$ cat src/rtl/mc_step_sequencer.sv
// One-hot timing-step generator for the multicycle core.
// Handles memory wait states, MDU stalls, bus timeout and exception entry.
module mc_step_sequencer #(
  parameter int NSTEP = 5,
  parameter int LEN_W = 4,
  parameter int TO_W  = 8
) (
  input  logic             clk,
  input  logic             reset,
  input  logic [LEN_W-1:0] len,
  input  logic             early_done,
  input  logic             mem_req,
  input  logic             mem_ready,
  input  logic             mdu_start,
  input  logic             mdu_done,
  input  logic             exc_req,
  input  logic [4:0]       exc_cause_in,
  input  logic             irq,
  input  logic             irq_en,
  output logic [NSTEP-1:0] step,
  output logic             stall,
  output logic             retire,
  output logic             exc_entry,
  output logic [4:0]       exc_cause,
  output logic             irq_ack,
  output logic             bus_timeout
);

  localparam logic [1:0] RUN      = 2'd0;
  localparam logic [1:0] WAIT_MDU = 2'd1;
  localparam logic [1:0] EXC      = 2'd2;

  localparam logic [LEN_W-1:0] LEN_MIN = LEN_W'(3);
  localparam logic [LEN_W-1:0] LEN_MAX = LEN_W'(NSTEP);
  localparam logic [TO_W-1:0]  TO_LAST = {TO_W{1'b1}} - TO_W'(1);

  logic [1:0]       state_q, state_d;
  logic [NSTEP-1:0] step_q, step_d;
  logic [LEN_W-1:0] len_q, len_d;
  logic [TO_W-1:0]  to_cnt_q, to_cnt_d;
  logic             retire_q, retire_d;
  logic             entry_q, entry_d;
  logic [4:0]       cause_q, cause_d;
  logic             ack_q, ack_d;
  logic             bto_q, bto_d;

  logic [LEN_W-1:0] k;
  logic [LEN_W-1:0] len_clamped;
  logic             run, wmdu, mem_wait, adv, k_ge2;
  logic             fin, timeout, take_exc;

  always_comb begin
    k = '0;
    for (int i = 0; i < NSTEP; i++)
      if (step_q[i]) k = LEN_W'(i);
  end

  always_comb begin
    if (len < LEN_MIN)      len_clamped = LEN_MIN;
    else if (len > LEN_MAX) len_clamped = LEN_MAX;
    else                    len_clamped = len;
  end

  assign run      = (state_q == RUN);
  assign wmdu     = (state_q == WAIT_MDU);
  assign mem_wait = mem_req & ~mem_ready;
  assign adv      = (run & ~mem_wait & ~mdu_start)
                  | (wmdu & mdu_done);
  assign stall    = (run & (mem_wait | mdu_start))
                  | (wmdu & ~mdu_done);
  assign k_ge2    = (k >= LEN_W'(2));
  assign fin      = adv & ((k == len_q - LEN_W'(1))
                  | (early_done & k_ge2));
  assign timeout  = run & mem_wait & (to_cnt_q == TO_LAST);
  assign take_exc = adv & exc_req & k_ge2;

  always_comb begin
    state_d  = state_q;
    step_d   = step_q;
    len_d    = len_q;
    to_cnt_d = to_cnt_q;
    retire_d = 1'b0;
    entry_d  = 1'b0;
    cause_d  = 5'd0;
    ack_d    = 1'b0;
    bto_d    = 1'b0;
    if (state_q == EXC) begin
      state_d  = RUN;
      step_d   = NSTEP'(1);
      to_cnt_d = '0;
    end else if (timeout) begin
      state_d  = EXC;
      step_d   = '0;
      to_cnt_d = '0;
      entry_d  = 1'b1;
      bto_d    = 1'b1;
      cause_d  = step_q[0] ? 5'd6 : 5'd7;
    end else if (run & mem_wait) begin
      to_cnt_d = to_cnt_q + TO_W'(1);
    end else if (take_exc) begin
      state_d  = EXC;
      step_d   = '0;
      to_cnt_d = '0;
      entry_d  = 1'b1;
      cause_d  = exc_cause_in;
    end else if (fin) begin
      retire_d = 1'b1;
      to_cnt_d = '0;
      // interrupt is taken only between instructions
      if (irq & irq_en) begin
        state_d = EXC;
        step_d  = '0;
        entry_d = 1'b1;
        ack_d   = 1'b1;
      end else begin
        state_d = RUN;
        step_d  = NSTEP'(1);
      end
    end else if (adv) begin
      state_d  = RUN;
      step_d   = {step_q[NSTEP-2:0], 1'b0};
      to_cnt_d = '0;
      if (k == LEN_W'(1)) len_d = len_clamped;
    end else if (run & mdu_start) begin
      state_d = WAIT_MDU;
    end
  end

  always_ff @(posedge clk) begin
    if (reset) begin
      state_q  <= RUN;
      step_q   <= NSTEP'(1);
      len_q    <= LEN_MAX;
      to_cnt_q <= '0;
      retire_q <= 1'b0;
      entry_q  <= 1'b0;
      cause_q  <= 5'd0;
      ack_q    <= 1'b0;
      bto_q    <= 1'b0;
    end else begin
      state_q  <= state_d;
      step_q   <= step_d;
      len_q    <= len_d;
      to_cnt_q <= to_cnt_d;
      retire_q <= retire_d;
      entry_q  <= entry_d;
      cause_q  <= cause_d;
      ack_q    <= ack_d;
      bto_q    <= bto_d;
    end
  end

  assign step        = step_q;
  assign retire      = retire_q;
  assign exc_entry   = entry_q;
  assign exc_cause   = cause_q;
  assign irq_ack     = ack_q;
  assign bus_timeout = bto_q;

endmodule

$ cat config.mk
export PLATFORM = ihp-sg13g2
export DESIGN_NAME = mc_step_sequencer
export DESIGN_NICKNAME = d
export VERILOG_FILES = /design/src/rtl/mc_step_sequencer.sv
export SDC_FILE = /design/constraint.sdc
export NUM_CORES = 1
export LEC_CHECK = 0
export BUFFER_PORTS_ARGS = -buffer_cell sg13g2_buf_2
export CAP_MARGIN = 10
export CELL_PAD_IN_SITES_DETAIL_PLACEMENT = 1
export CELL_PAD_IN_SITES_GLOBAL_PLACEMENT = 1
export CORE_ASPECT_RATIO = 1.75
export CORE_MARGIN = 18
export CORE_UTILIZATION = 39
export CTS_CLUSTER_SIZE = 7
export DETAILED_ROUTE_END_ITERATION = 7
export MAX_ROUTING_LAYER = Metal4
export PLACE_DENSITY_LB_ADDON = 0.25
export SYNTH_ARGS = -nofsm -noshare
export SYNTH_HDL_FRONTEND = slang
export SYNTH_SLANG_ARGS = --single-unit
$ cat constraint.sdc
create_clock -name clk -period 1.1 [get_ports clk]
set_clock_uncertainty 0.1 [all_clocks]
set_input_delay 0.22 -clock clk [delete_from_list [all_inputs] [get_ports clk]]
set_output_delay 0.22 -clock clk [all_outputs]
set_load 0.01 [all_outputs]
$ cat ihp-sg13g2_excerpts/config.mk
# Some lines of ihp-sg13g2/config.mk
# A value set with ?= is a default, which the design's own settings replace.
export DONT_USE_CELLS += \
sg13g2_lgcp_1 \
sg13g2_sighold \
sg13g2_slgcp_1 \
sg13g2_dfrbp_2
export IO_PLACER_V ?= Metal2
export IO_PLACER_H ?= Metal3
export MIN_ROUTING_LAYER    ?= Metal2
export MAX_ROUTING_LAYER    ?= Metal5
$ cat ihp-sg13g2_excerpts/tech.lef
# Some lines of ihp-sg13g2/lef/sg13g2_tech.lef
LAYER Metal2
  TYPE ROUTING ;
  DIRECTION VERTICAL ;
  PITCH 0.48 ;
  WIDTH 0.20 ;
END Metal2
LAYER Metal3
  TYPE ROUTING ;
  DIRECTION HORIZONTAL ;
  PITCH 0.42 ;
  WIDTH 0.20 ;
END Metal3
LAYER Metal4
  TYPE ROUTING ;
  DIRECTION VERTICAL ;
  PITCH 0.48 ;
  WIDTH 0.20 ;
END Metal4
LAYER Metal5
  TYPE ROUTING ;
  DIRECTION HORIZONTAL ;
  PITCH 0.42 ;
  WIDTH 0.20 ;
END Metal5
# Some lines of ihp-sg13g2/lef/sg13g2_stdcell.lef
SITE CoreSite
  CLASS CORE ;
  SIZE 0.48 BY 3.78 ;
END CoreSite
$ cat ihp-sg13g2_excerpts/setRC.tcl
# Some lines of ihp-sg13g2/setRC.tcl
# Resistance in kohm and capacitance in pF, per um of wire. Final timing uses extracted values instead.
set_layer_rc -layer Metal2 -resistance 2.53519E-03 -capacitance 1.69121E-04
set_layer_rc -layer Metal3 -resistance 1.54329E-03 -capacitance 1.82832E-04
set_layer_rc -layer Metal4 -resistance 6.31424E-04 -capacitance 1.66454E-04
set_layer_rc -layer Metal5 -resistance 6.84051E-04 -capacitance 8.57431E-05
set_wire_rc -signal -resistance 2.07259E-03 -capacitance 1.73072E-04
set_wire_rc -clock -resistance 2.48603E-03 -capacitance 1.44812E-04
$ cat ihp-sg13g2_excerpts/cells.lib
/* Parts of the Liberty data used for synthesis and timing (excerpt, values as in the source). It
   holds, for a selection of cell families, the type with the most total area after synthesis of run
   1. It also covers part of the worst setup path after layout of run 1. Some of that path's arcs
   have their delay table, with only the index points near the path's slews and loads. Other cells,
   attributes and tables are omitted. */
/* ihp-sg13g2/lib/sg13g2_stdcell_typ_1p20V_25C.lib */
library (sg13g2_stdcell_typ_1p20V_25C) {
  delay_model : table_lookup;
  capacitive_load_unit (1,pf);
  leakage_power_unit : "1pW";
  time_unit : "1ns";
  voltage_unit : "1V";
  input_threshold_pct_fall : 50;
  input_threshold_pct_rise : 50;
  nom_temperature : 25;
  nom_voltage : 1.2;
  output_threshold_pct_fall : 50;
  output_threshold_pct_rise : 50;
  slew_lower_threshold_pct_fall : 20;
  slew_lower_threshold_pct_rise : 20;
  slew_upper_threshold_pct_fall : 80;
  slew_upper_threshold_pct_rise : 80;
  operating_conditions (sg13g2_stdcell_typ_1p20V_25C) {
    process : 1;
    temperature : 25;
    voltage : 1.2;
  }
  lu_table_template (TIMING_DELAY_7x7ds1) {
    variable_1 : input_net_transition;
    variable_2 : total_output_net_capacitance;
  }
  cell (sg13g2_a21oi_1) {
    area : 9.072;
    cell_leakage_power : 114.477;
    pin (Y) {
      direction : "output";
      function : "!((A1*A2)+B1)";
    }
    pin (A1) {
      direction : "input";
      capacitance : 0.00301392;
    }
    pin (A2) {
      direction : "input";
      capacitance : 0.00304949;
    }
    pin (B1) {
      direction : "input";
      capacitance : 0.00287829;
    }
  }
  cell (sg13g2_buf_2) {
    area : 9.072;
    pin (X) {
      direction : "output";
      function : "A";
      timing () {
        related_pin : "A";
        timing_sense : positive_unate;
        timing_type : combinational;
        cell_rise (TIMING_DELAY_7x7ds1) {
          index_1 ("0.0966, 0.174, 0.3294");
          index_2 ("0.001, 0.0468");
          values ( \
            "0.0935084, 0.164723", \
            "0.117733, 0.190429", \
            "0.152792, 0.229717" \
          );
        }
      }
    }
    pin (A) {
      direction : "input";
      capacitance : 0.00261926;
    }
  }
  cell (sg13g2_dfrbpq_1) {
    area : 48.9888;
    cell_leakage_power : 510.516;
    pin (Q) {
      direction : "output";
      function : "IQ";
    }
    pin (CLK) {
      direction : "input";
      capacitance : 0.00276968;
    }
    pin (D) {
      direction : "input";
      capacitance : 0.00141962;
    }
    pin (RESET_B) {
      direction : "input";
      capacitance : 0.00508666;
    }
    ff (IQ,IQN) {
      clear : "RESET_B'";
      clocked_on : "CLK";
      next_state : "D";
    }
  }
  cell (sg13g2_dfrbpq_2) {
    area : 50.8032;
    pin (Q) {
      direction : "output";
      function : "IQ";
      timing () {
        related_pin : "CLK";
        timing_sense : non_unate;
        timing_type : rising_edge;
        cell_fall (TIMING_DELAY_7x7ds1) {
          index_1 ("0.0186, 0.0966, 0.174");
          index_2 ("0.001, 0.0468");
          values ( \
            "0.166796, 0.229169", \
            "0.204373, 0.266674", \
            "0.229688, 0.291984" \
          );
        }
      }
    }
    pin (CLK) {
      direction : "input";
      capacitance : 0.00277906;
    }
    pin (D) {
      direction : "input";
      capacitance : 0.00142328;
    }
    pin (RESET_B) {
      direction : "input";
      capacitance : 0.00513072;
    }
    ff (IQ,IQN) {
      clear : "RESET_B'";
      clocked_on : "CLK";
      next_state : "D";
    }
  }
  cell (sg13g2_nand3_1) {
    area : 9.072;
    cell_leakage_power : 87.1848;
    pin (Y) {
      direction : "output";
      function : "!(A*B*C)";
    }
    pin (A) {
      direction : "input";
      capacitance : 0.00287977;
    }
    pin (B) {
      direction : "input";
      capacitance : 0.00300949;
    }
    pin (C) {
      direction : "input";
      capacitance : 0.00297917;
    }
  }
  cell (sg13g2_nor2_1) {
    area : 7.2576;
    cell_leakage_power : 82.9235;
    pin (Y) {
      direction : "output";
      function : "!(A+B)";
    }
    pin (A) {
      direction : "input";
      capacitance : 0.00304068;
    }
    pin (B) {
      direction : "input";
      capacitance : 0.00291906;
    }
  }
  cell (sg13g2_nor2_2) {
    area : 10.8864;
    pin (Y) {
      direction : "output";
      function : "!(A+B)";
      timing () {
        related_pin : "B";
        timing_sense : negative_unate;
        timing_type : combinational;
        cell_fall (TIMING_DELAY_7x7ds1) {
          index_1 ("0.0186, 0.0966");
          index_2 ("0.001, 0.0234");
          values ( \
            "0.0197571, 0.0476104", \
            "0.0386333, 0.0870498" \
          );
        }
      }
    }
    pin (A) {
      direction : "input";
      capacitance : 0.00580332;
    }
    pin (B) {
      direction : "input";
      capacitance : 0.00560432;
    }
  }
  cell (sg13g2_o21ai_1) {
    area : 9.072;
    cell_leakage_power : 126.64;
    pin (Y) {
      direction : "output";
      function : "!((A1+A2)*B1)";
      timing () {
        related_pin : "A1";
        timing_sense : negative_unate;
        timing_type : combinational;
        cell_rise (TIMING_DELAY_7x7ds1) {
          index_1 ("0.0186, 0.0966");
          index_2 ("0.001, 0.0234");
          values ( \
            "0.0668415, 0.223627", \
            "0.0953483, 0.256032" \
          );
        }
      }
    }
    pin (A1) {
      direction : "input";
      capacitance : 0.00337155;
    }
    pin (A2) {
      direction : "input";
      capacitance : 0.0033406;
    }
    pin (B1) {
      direction : "input";
      capacitance : 0.00320963;
    }
  }
  cell (sg13g2_or2_1) {
    area : 9.072;
    pin (X) {
      direction : "output";
      function : "(A+B)";
      timing () {
        related_pin : "B";
        timing_sense : positive_unate;
        timing_type : combinational;
        cell_fall (TIMING_DELAY_7x7ds1) {
          index_1 ("0.0186, 0.0966");
          index_2 ("0.001, 0.0234");
          values ( \
            "0.0860163, 0.150795", \
            "0.117977, 0.183621" \
          );
        }
      }
    }
    pin (A) {
      direction : "input";
      capacitance : 0.00246875;
    }
    pin (B) {
      direction : "input";
      capacitance : 0.00229712;
    }
  }
}
### After elaboration in Yosys (flattened, before gate mapping)

Index checks and enable logic that the tools add are counted.

| storage, ports and cells | value |
|---|---|
| word-level logic and storage cells | 97 |
| flip-flop bits (word level) | 28 |
| input bits | 19 |

| operators by class | value |
|---|---|
| add/subtract/negate cells | 2 |
| bitwise logic cells | 27 |
| equal/unequal tests | 6 |
| muxes and demuxes | 34 |
| $lt $le $gt $ge | 3 |
| reduce and logical (&&, ||, !) cells | 14 |

Operator list:

| operator | count |
|---|---|
| 2-to-1 mux 8 bit | 4 |
| 2-to-1 mux 5 bit | 6 |
| 2-to-1 mux 2 bit | 8 |
| 2-to-1 mux 4 bit | 4 |
| bitwise AND 1 bit | 14 |
| 2-to-1 mux 1 bit | 12 |
| nonzero test 4 bit | 3 |
| inverter 1 bit | 9 |
| adder 8 x 1 -> 8 bit (second input constant) | 1 |
| equality test 8 bit (second input constant) | 1 |
| AND reduction 2 bit | 4 |
| AND reduction 7 bit | 1 |
| nonzero test 5 bit | 1 |
| OR reduction 5 bit | 1 |
| equality test 4 x 1 -> 1 bit (second input constant) | 1 |
| equality test 4 bit | 1 |
| greater-or-equal comparator 4 x 2 -> 1 bit (second input constant) | 1 |
| greater-than comparator 4 x 3 -> 1 bit (second input constant) | 1 |
| less-than comparator 4 x 2 -> 1 bit (second input constant) | 1 |
| bitwise OR 1 bit | 4 |
| subtractor 4 x 1 -> 4 bit (second input constant) | 1 |
| nonzero test 3 bit | 1 |
| OR reduction 3 bit | 1 |
| equality test 2 x 1 -> 1 bit (second input constant) | 1 |
| other kinds (4) | 4 |

### Longest topological paths before layout

Gate-level depths: netlist of run 1.

| depth | value |
|---|---|
| depth in word-level cells | 12 |
| depth in mapped cells | 7 |
| gate-level depth less buffers | 5 |

### Worst setup path after synthesis of run 1

No wires, ideal clock.

| timing | value |
|---|---|
| path type | flip-flop to flip-flop |
| from | register step_q[4] (netlist: step[4]) |
| to | register len_q[2] |
| cell stages (with the launch flop) | 7 |
| path slack | -0.119 ns |
| data arrival time | 0.997 ns |
| required time | 0.878 ns |
| setup time | 0.122 ns |
| buffers on the path | 1 |
| period minus slack after synthesis | 1.219 ns |
| cells stage by stage | dfrbpq_1 -> or3_1 -> buf_4 -> nor3_2 -> nor4_2 -> o21ai_1 -> mux2_1 |

| between the ends | value |
|---|---|
| longest elaborated chain between the ends | 7 |
| elaborated cells on any way between the ends | 11 |

Ends and longest elaborated chain:

| item | RTL line | RTL |
|---|---|---|
| start, declared | 38 | `logic [NSTEP-1:0] step_q, step_d;` |
| start signal, assigned | 142 | `step_q <= step_d;` |
| 2-to-1 mux 4 bit (*) | 55 | `if (step_q[i]) k = LEN_W'(i);` |
| greater-or-equal comparator 4 x 2 -> 1 bit | 71 | `assign k_ge2 = (k >= LEN_W'(2));` |
| bitwise AND 1 bit | 73 | `\| (early_done & k_ge2));` |
| bitwise OR 1 bit | 73 |  |
| bitwise AND 1 bit | 72 | `assign fin = adv & ((k == len_q - LEN_W'(1))` |
| inverter 1 bit (no source line) | -- |  |
| AND reduction 7 bit (no source line) (*) | -- |  |
| end signal, assigned | 143 | `len_q <= len_d;` |
| end, declared | 39 | `logic [LEN_W-1:0] len_q, len_d;` |

Mark *: on every way between the ends. The rest lies on a longest branch, timed or not.
A chain may end at the register's enable or synchronous reset.

### Worst setup path in the final report of run 1

| timing | value |
|---|---|
| from | register state_q[0] |
| to | output stall |

| between the ends | value |
|---|---|
| longest elaborated chain between the ends | 3 |
| elaborated cells on any way between the ends | 5 |

Ends and longest elaborated chain:

| item | RTL line | RTL |
|---|---|---|
| start, declared | 37 | `logic [1:0] state_q, state_d;` |
| start signal, assigned | 141 | `state_q <= state_d;` |
| equality test 2 x 1 -> 1 bit or logical NOT 2 bit (tied branches) | 65, 64 |  |
| bitwise AND 1 bit, on equally long branches | 70, 69 |  |
| bitwise OR 1 bit (*) | 70 | `\| (wmdu & ~mdu_done);` |
| end, declared | 21 | `output logic stall,` |

Marked as above.

### Use of the excerpt's cells after synthesis of run 1

Cells by type:

| cell | count | area (µm²) |
|---|---|---|
| dfrbpq_1 | 27 | 1322.7 |
| o21ai_1 | 22 | 199.6 |
| a21oi_1 | 18 | 163.3 |
| nand3_1 | 13 | 117.9 |
| nor2_1 | 13 | 94.3 |
| or2_1 | 3 | 27.2 |
| nor2_2 | 1 | 10.9 |
| other types (27) | 78 | 847.1 |
| total | 175 | 2783.1 |

### Slew, load and delay along the final worst setup path of run 1

With extracted wires. A load is pins plus wire; the timer also models wire resistance, so a delay can differ from the table's value at that load.

| launch | value |
|---|---|
| path type | flip-flop to output port |
| launch clock arrival | 0.1996 ns |

Arcs:

| cell | pins | edges | input wire delay (ns) | input transition (ns) | load capacitance (pF) | arc delay (ns) |
|---|---|---|---|---|---|---|
| dfrbpq_2 | CLK->Q | rise->fall | 0.0000 | 0.0561 | 0.0237 | 0.2156 |
| or2_1 | B->X | fall->fall | 0.0003 | 0.0488 | 0.0086 | 0.1204 |
| o21ai_1 | A1->Y | fall->rise | 0.0001 | 0.0431 | 0.0102 | 0.1408 |
| buf_2 | A->X | rise->rise | 0.0001 | 0.1331 | 0.0131 | 0.1238 |
| nor2_2 | B->Y | rise->fall | 0.0002 | 0.0413 | 0.0082 | 0.0361 |
| buf_2 | A->X | fall->fall | 0.0001 | 0.0388 | 0.0119 | 0.0852 |

| at the end point | value |
|---|---|
| data arrival time | 0.9224 ns |
| required time | 0.7800 ns |
| path slack | -0.1424 ns |

==> flow_metrics.env, run 1 <==
export IMPL_min_to="state_q[0]"
export IMPL_power_density_nw_per_um2=516.9
export IMPL_vias_per_cell=5.421
export IMPL_vdd_drop_max_mv=5.261
export IMPL_synthFlopType="dfrbpq_1"
export IMPL_grt_max_degree=9
export IMPL_yosys_register_bits=27
export IMPL_netlist_area_sq_um=2783
export IMPL_place_congestion=0.5921
export IMPL_grt_usage_pct=8.966
export IMPL_clockPowerShare_pct=20.1
export IMPL_port_buffers=33
export IMPL_rows=29
export IMPL_hpwl_um=5330
export IMPL_drc=0
export IMPL_htreeDepth=2
export IMPL_finalCritPeriodShare_pct=112.9
export IMPL_cts_sinks=27
export IMPL_yosys_warnings=1
export IMPL_path_cells="or2_1 > o21ai_1 > buf_2 > nor2_2 > buf_2"
export IMPL_critPathKind="reg2out"
export IMPL_instances_no_fill=309
export IMPL_cpLargestDelayFamily="flip-flops"
export IMPL_min_period_ns=1.242
export IMPL_hold_path_class="in2reg"
export IMPL_synthCells=175
export IMPL_hold_depth=2
export IMPL_multi_input_area_sq_um=1403
export IMPL_clock_latency_ns=0.20
export IMPL_finalHoldWorstSlack_ns=0.08136
export IMPL_slew_limit_headroom_pct=91.62
export IMPL_hp_start="mdu_done"
export IMPL_die_height_um=147.8
export IMPL_required_ns=0.78
export IMPL_worstSetupStartpointType="flip-flop"
export IMPL_dp_slack_ns=-0.1452
export IMPL_synth_avg_cell_area_sq_um=15.90
export IMPL_io_pins=34
export IMPL_worstPathArrival_ns=0.92
export IMPL_cts_tree="built"
export IMPL_p_sw_share_pct=19.51
export IMPL_postRouteAntennaNets=0
export IMPL_metal4_length_um=301
export IMPL_hold_viol=0
export IMPL_drive_gt1_share_pct=29.13
export IMPL_worstPathMaxFanout=5
export IMPL_setup_viol=26
export IMPL_p_comb_share_pct=14.7
export IMPL_grt_pass1_vias=1672
export IMPL_placed_area_sq_um=3625
export IMPL_fp_dieW_um=99.86
export IMPL_diodes=0
export IMPL_fmax_ghz=0.8049
export IMPL_rr_worst_depth=6
export IMPL_root_buffer="buf_4"
export IMPL_clockBufferDepth=2
export IMPL_ctsHoldBuffers=0
export IMPL_numCtsBuffers=5
export IMPL_drv_cap=0
export IMPL_grt_setup_unrepaired="yes"
export IMPL_p_seq_share_pct=65.2
export IMPL_cpPeakStageDelay_ns=0.22
export IMPL_metal2_length_um=4552
export IMPL_final_util_pct=57.76
export IMPL_dp_cells=284
export IMPL_vias=1675
export IMPL_cp_num_buf_inv=2
export IMPL_wire_per_inst_um=22.91
export IMPL_area_growth_pct=44.13
export IMPL_path_clk_slew_ns=0.06
export IMPL_num_nets_final=327
export IMPL_wl_metal3_um=2224
export IMPL_core_sq_um=6946
export IMPL_final_cell_mix="buf_1, buf_2, tiehi"
export IMPL_crit_slowest_cell="dfrbpq_2"
export IMPL_internal_power_mw=1.669
export IMPL_rrSetupSlack_ns=-0.14
export IMPL_synth_cell_types=34
export IMPL_maxSlewViolCount=0
export IMPL_setup_tns_ns=-2.045
export IMPL_antenna_found_initial=0
export IMPL_taps=0
export IMPL_wl_um=7079
export IMPL_worstSetupEndpointType="output port"
export IMPL_p_total_mw=2.074
export IMPL_yosysSeqAreaShare_pct=47.53
export IMPL_reg2reg_to="len_q[0]"
export IMPL_violations="negative setup slack"
export IMPL_die_area_sq_um=14750
export IMPL_initial_utilization_pct=40.07
export IMPL_r2r_start="step[4]"
export IMPL_first_pass_iters=4
export IMPL_finalInstanceArea_sq_um=4012
export IMPL_leakage_nw=168.6
export IMPL_tightest_slew_ns=0.2102
export IMPL_grt_pass1_wl_um=10400
export IMPL_fillers=513
export IMPL_status="complete, but fails checks"
export IMPL_regArea_sq_um=1332
export IMPL_switchingPower_mw=0.4046
export IMPL_fin_ws_ns=-0.1424
export IMPL_crit_top_cell="buf_2"
export IMPL_drtIter0Drc=74
export IMPL_grt_overflow=0
export IMPL_final_common_cell="buf_1"
export IMPL_drv_fanout=0
synthesized netlist by cell type, types with 3 or more instances:
cell type / count / area [sq um]
nor2_1: 13 / 94.35
inv_1: 9 / 48.99
nor2b_1: 5 / 45.36
dfrbpq_1: 27 / 1323
a22oi_1: 5 / 54.24
nor4_1: 3 / 32.66
nand4_1: 6 / 65.32
a21oi_1: 18 / 163.3
or2_1: 3 / 27.22
nand2b_1: 3 / 27.22
o21ai_1: 22 / 199.6
nor3_1: 4 / 36.29
nand2_1: 10 / 72.58
and3_1: 3 / 38.10
nand3_1: 13 / 117.9
nand3b_1: 5 / 63.50
sequential cells by signal (all words and copies together) (netlist names):
register / cells
step: 5
exc_entry: 1
len_q: 3
to_cnt_q: 8
retire: 1
state_q: 2
exc_cause: 5
bus_timeout: 1
irq_ack: 1
layout make-up:
type	count	share of cell area, %
clock buffers	7	2.171
flip-flops and latches	27	33.20
clock inverters	1	0.1357
repair buffers	104	23.25
multi-input cells	133	34.96
tie cells	27	4.885
inverters	10	1.402
cells by family after synthesis:
group                  share of synthesized area (%)
AOI/OAI and AO/OA                              17.01
other                                         0.2608
and+or+nand+nor                                29.40
muxes                                          1.304
DFF                                            47.53
buffers and inverters                          4.498
per-layer routing:
metal | vias to the layer above | share of wire, % | GRT usage, %
Metal3 | 48 | 31 | 7.979
Metal5 | - | 0 | -
Metal4 | 0 | 4.3 | 0
Metal1 | 899 | - | -
Metal2 | 728 | 64 | 19.18
how the worst max path moves through the flow:
stage / start / to / slack [ns] / depth (start not counted)
finish: state_q[0] / stall / -0.14 / 5
global route: state_q[0] / to_cnt_q[3] / -0.20 / 8
CTS: state_q[0] / stall / -0.12 / 5
detailed placement: mem_ready / len_q[2] / -0.15 / 6
global placement: mem_ready / to_cnt_q[1] / -0.11 / 6
floorplan: step[4] / len_q[2] / -0.06 / 6
power by group through the flow:
| stage | logic, mW | clock network [mW] | registers [mW] |
|---|---|---|---|
| detailed placement | 0.238 | 0 | 1.37 |
| global route | 0.337 | 0.468 | 1.35 |
| global placement | 0.234 | 0 | 1.37 |
| finish | 0.305 | 0.417 | 1.35 |
| floorplan | 0.122 | 0 | 1.37 |
| CTS | 0.258 | 0.430 | 1.35 |
repair_timing:
item / 4_1_cts / 5_1_grt
pin swaps: 17 / 25
setup buffers: 8 / 10
setup endpoints to repair: 27 / 28
resized for setup: 14 / 18
(Power assumes the default switching activity.)
==> run 2, diff against run 1 <==
Settings changed: ABC_AREA from default to 1, CORE_MARGIN 18 to default, CORE_UTILIZATION 39 to 37.
==> run 2 against run 1 <==
The run still ends with negative setup slack unresolved. Sequential power about the same. Cell count rose by 9.4%. Via count is 4.2% higher. Clock power is 2% higher.
==> flow_metrics.env, run 2 <==
export IMPL_p_sw_share_pct=20.72
export IMPL_critPathKind="reg2reg"
export IMPL_drtIter0Drc=101
export IMPL_synth_avg_cell_area_sq_um=14.19
export IMPL_metal3_usage_pct=6.859
export IMPL_drc=0
export IMPL_tightest_slew_ns=0.1845
export IMPL_hold_viol=0
export IMPL_yosys_register_bits=27
export IMPL_required_ns=1.07
export IMPL_die_height_um=146.4
export IMPL_vdd_drop_max_mv=3.667
export IMPL_initial_utilization_pct=37.80
export IMPL_htreeDepth=2
export IMPL_violations="negative setup slack"
export IMPL_worstSetupEndpointType="flip-flop"
export IMPL_place_congestion=0.5617
export IMPL_p_total_mw=2.171
export IMPL_hold_path_class="in2reg"
export IMPL_die_area_sq_um=14450
export IMPL_status="complete, but fails checks"
export IMPL_num_nets_final=356
export IMPL_core_sq_um=6946
export IMPL_hpwl_um=5079
export IMPL_setup_tns_ns=-4.420
export IMPL_yosysSeqAreaShare_pct=50.38
export IMPL_cts_sinks=27
export IMPL_rr_worst_depth=11
export IMPL_rrSetupSlack_ns=-0.28
export IMPL_fillers=519
export IMPL_taps=0
export IMPL_instances_no_fill=338
export IMPL_grt_pass1_vias=1655
export IMPL_drv_cap=0
export IMPL_grt_busiest_layer="Metal2"
export IMPL_power_density_nw_per_um2=516.5
export IMPL_finalCritPeriodShare_pct=125.0
export IMPL_reg2reg_to="exc_entry"
export IMPL_yosys_warnings=1
export IMPL_yosys_area_top_type_share_pct=50.38
export IMPL_antenna_found_initial=0
export IMPL_worstSetupStartpointType="flip-flop"
export IMPL_postRouteAntennaNets=0
export IMPL_setup_viol=28
export IMPL_use_metal2_pct=21.49
export IMPL_grt_max_degree=9
export IMPL_final_cell_mix="buf_1, buf_2, tiehi"
export IMPL_grt_setup_unrepaired="yes"
export IMPL_grt_pass1_wl_um=10550
export IMPL_synthCells=185
export IMPL_dp_cells=301
export IMPL_vias=1746
export IMPL_clockPowerShare_pct=19.7
export IMPL_p_comb_share_pct=17.8
export IMPL_worstPathMaxFanout=3
export IMPL_largest_reg_flops=8
export IMPL_finalHoldWorstSlack_ns=0.09263
export IMPL_wl_um=7792
export IMPL_root_buffer="buf_4"
export IMPL_fin_ws_ns=-0.2752
export IMPL_yosys_top_cells_count="nand2_1, dfrbpq_1, nor2_1, inv_1, a21oi_1"
export IMPL_netlist_area_sq_um=2625
export IMPL_clockBufferDepth=2
export IMPL_numCtsBuffers=5
export IMPL_critPathLaunch="step[2]"
export IMPL_diodes=0
export IMPL_drv_fanout=0
export IMPL_grt_overflow=0
export IMPL_p_seq_share_pct=62.5
export IMPL_io_pins=34
export IMPL_grt_usage_pct=9.236
export IMPL_synth_cell_types=24
export IMPL_synthFlopType="dfrbpq_1"
export IMPL_yosys_area_top_type="dfrbpq_1"
export IMPL_fp_dieW_um=98.68
export IMPL_wire_per_inst_um=23.05
export IMPL_drive_gt1_share_pct=33.73
export IMPL_yosysMostFrequentCell="nand2_1"
export IMPL_worstPathArrival_ns=1.34
export IMPL_clock_latency_ns=0.20
export IMPL_fmax_ghz=0.7272
export IMPL_switchingPower_mw=0.4498
export IMPL_slew_limit_headroom_pct=92.64
export IMPL_final_common_cell="buf_1"
export IMPL_leakage_nw=155.4
export IMPL_min_period_ns=1.375
export IMPL_internal_power_mw=1.721
export IMPL_maxSlewViolCount=0
export IMPL_port_buffers=33
export IMPL_cts_tree="built"
export IMPL_rows=29
export IMPL_first_pass_iters=4
export IMPL_path_clk_slew_ns=0.06
export IMPL_top_register="to_cnt_q"
export IMPL_r2r_start="step[2]"
export IMPL_dp_slack_ns=-0.1374
export IMPL_synth_area_top_cells="dfrbpq_1, nand2_1, nor2_1"
export IMPL_grtUsagemetal4_pct=0
export IMPL_vias_per_cell=5.166
export IMPL_endpoint="exc_entry"
export IMPL_area_growth_pct=60.12
==> run 2: cell count changes after synthesis, sizes merged, moves of 3 or more <==
cell and delta:
a21oi -3, inv +18, nand2 +24, or2 -3, nand4 -3, buf -3, nand3b -5, nor4 -3
nor3 +3, o21ai -14, nand3 -3, nor2 +11
==> run 2: layout make-up <==
cell class                      instances  area (sq um)  share of cell area, %
Sequential cell                        27          1332                  31.68
Inverter                               28         183.3                  4.359
Multi-Input combinational cell        128          1295                  30.82
Timing Repair Buffer                  120          1105                  26.28
Clock buffer                            7         87.09                  2.072
Clock inverter                          1         5.443                 0.1295
Tie cell                               27         196.0                  4.661
==> run 2: per-layer routing <==
layer / wire (um) / vias to the layer above
Metal4: 285 / 0
Metal1: - / 907
Metal3: 2301 / 44
Metal5: 0 / -
Metal2: 5204 / 795
==> run 2: how the worst min path moves through the flow <==
stage                                from            to  slack [ns]  depth (start not counted)
final                     exc_cause_in[4]  exc_cause[4]        0.09                          2
after global routing      exc_cause_in[4]  exc_cause[4]        0.07                          2
after detailed placement          step[0]  exc_cause[0]        0.24                          1
after global placement            step[0]  exc_cause[0]        0.23                          1
after floorplan                     reset      len_q[1]        0.17                          1
after CTS                 exc_cause_in[4]  exc_cause[4]        0.08                          2
==> run 2: through the flow <==
step | util (%) | cell area (sq um)
floorplan | - | 2843
global placement | 51.18 | 3554
detailed placement | 51.18 | 3554
CTS | 56.43 | 3919
global route | 60.53 | 4204
finish | 60.53 | 4204
==> run 2: power groups by stage <==
stage               Clock [mW]  Sequential, mW  Combinational [mW]
finish                   0.427            1.36               0.387
global route             0.483            1.36               0.420
detailed placement           0            1.37               0.235
CTS                      0.437            1.35               0.277
global placement             0            1.37               0.230
floorplan                    0            1.38               0.120
==> run 2: kinds of logic (layout without fill, tap and decap cells) <==
group | Yosys count | count (layout) | synth area share (%)
buffers and inverters | 29 | 156 | 7.049
other | 1 | 27 | 0.2764
DFF | 27 | 27 | 50.38
xor gates and xnor gates | 1 | 1 | 0.5529
AOI/OAI and AO/OA | 31 | 31 | 11.47
and+or+nand+nor | 96 | 96 | 30.27
==> run 2: worst max-delay path: stages, from the launching register on <==
cell and delay [ns]:
dfrbpq_2 0.21, inv_1 0.05, nand2_1 0.04, nand2_1 0.06
nand2_1 0.05, nand2_1 0.07, nand2_1 0.05, nand3_1 0.15
nand2_2 0.09, nand3_1 0.16, buf_2 0.13, a21oi_2 0.07
==> run 2: timing repair <==
item	4_1_cts	5_1_grt
hold buffers	0	0
setup endpoints to repair	27	28
resized for setup	32	34
pin swaps	16	18
setup buffers	22	13
endpoints found under the hold margin	0	0
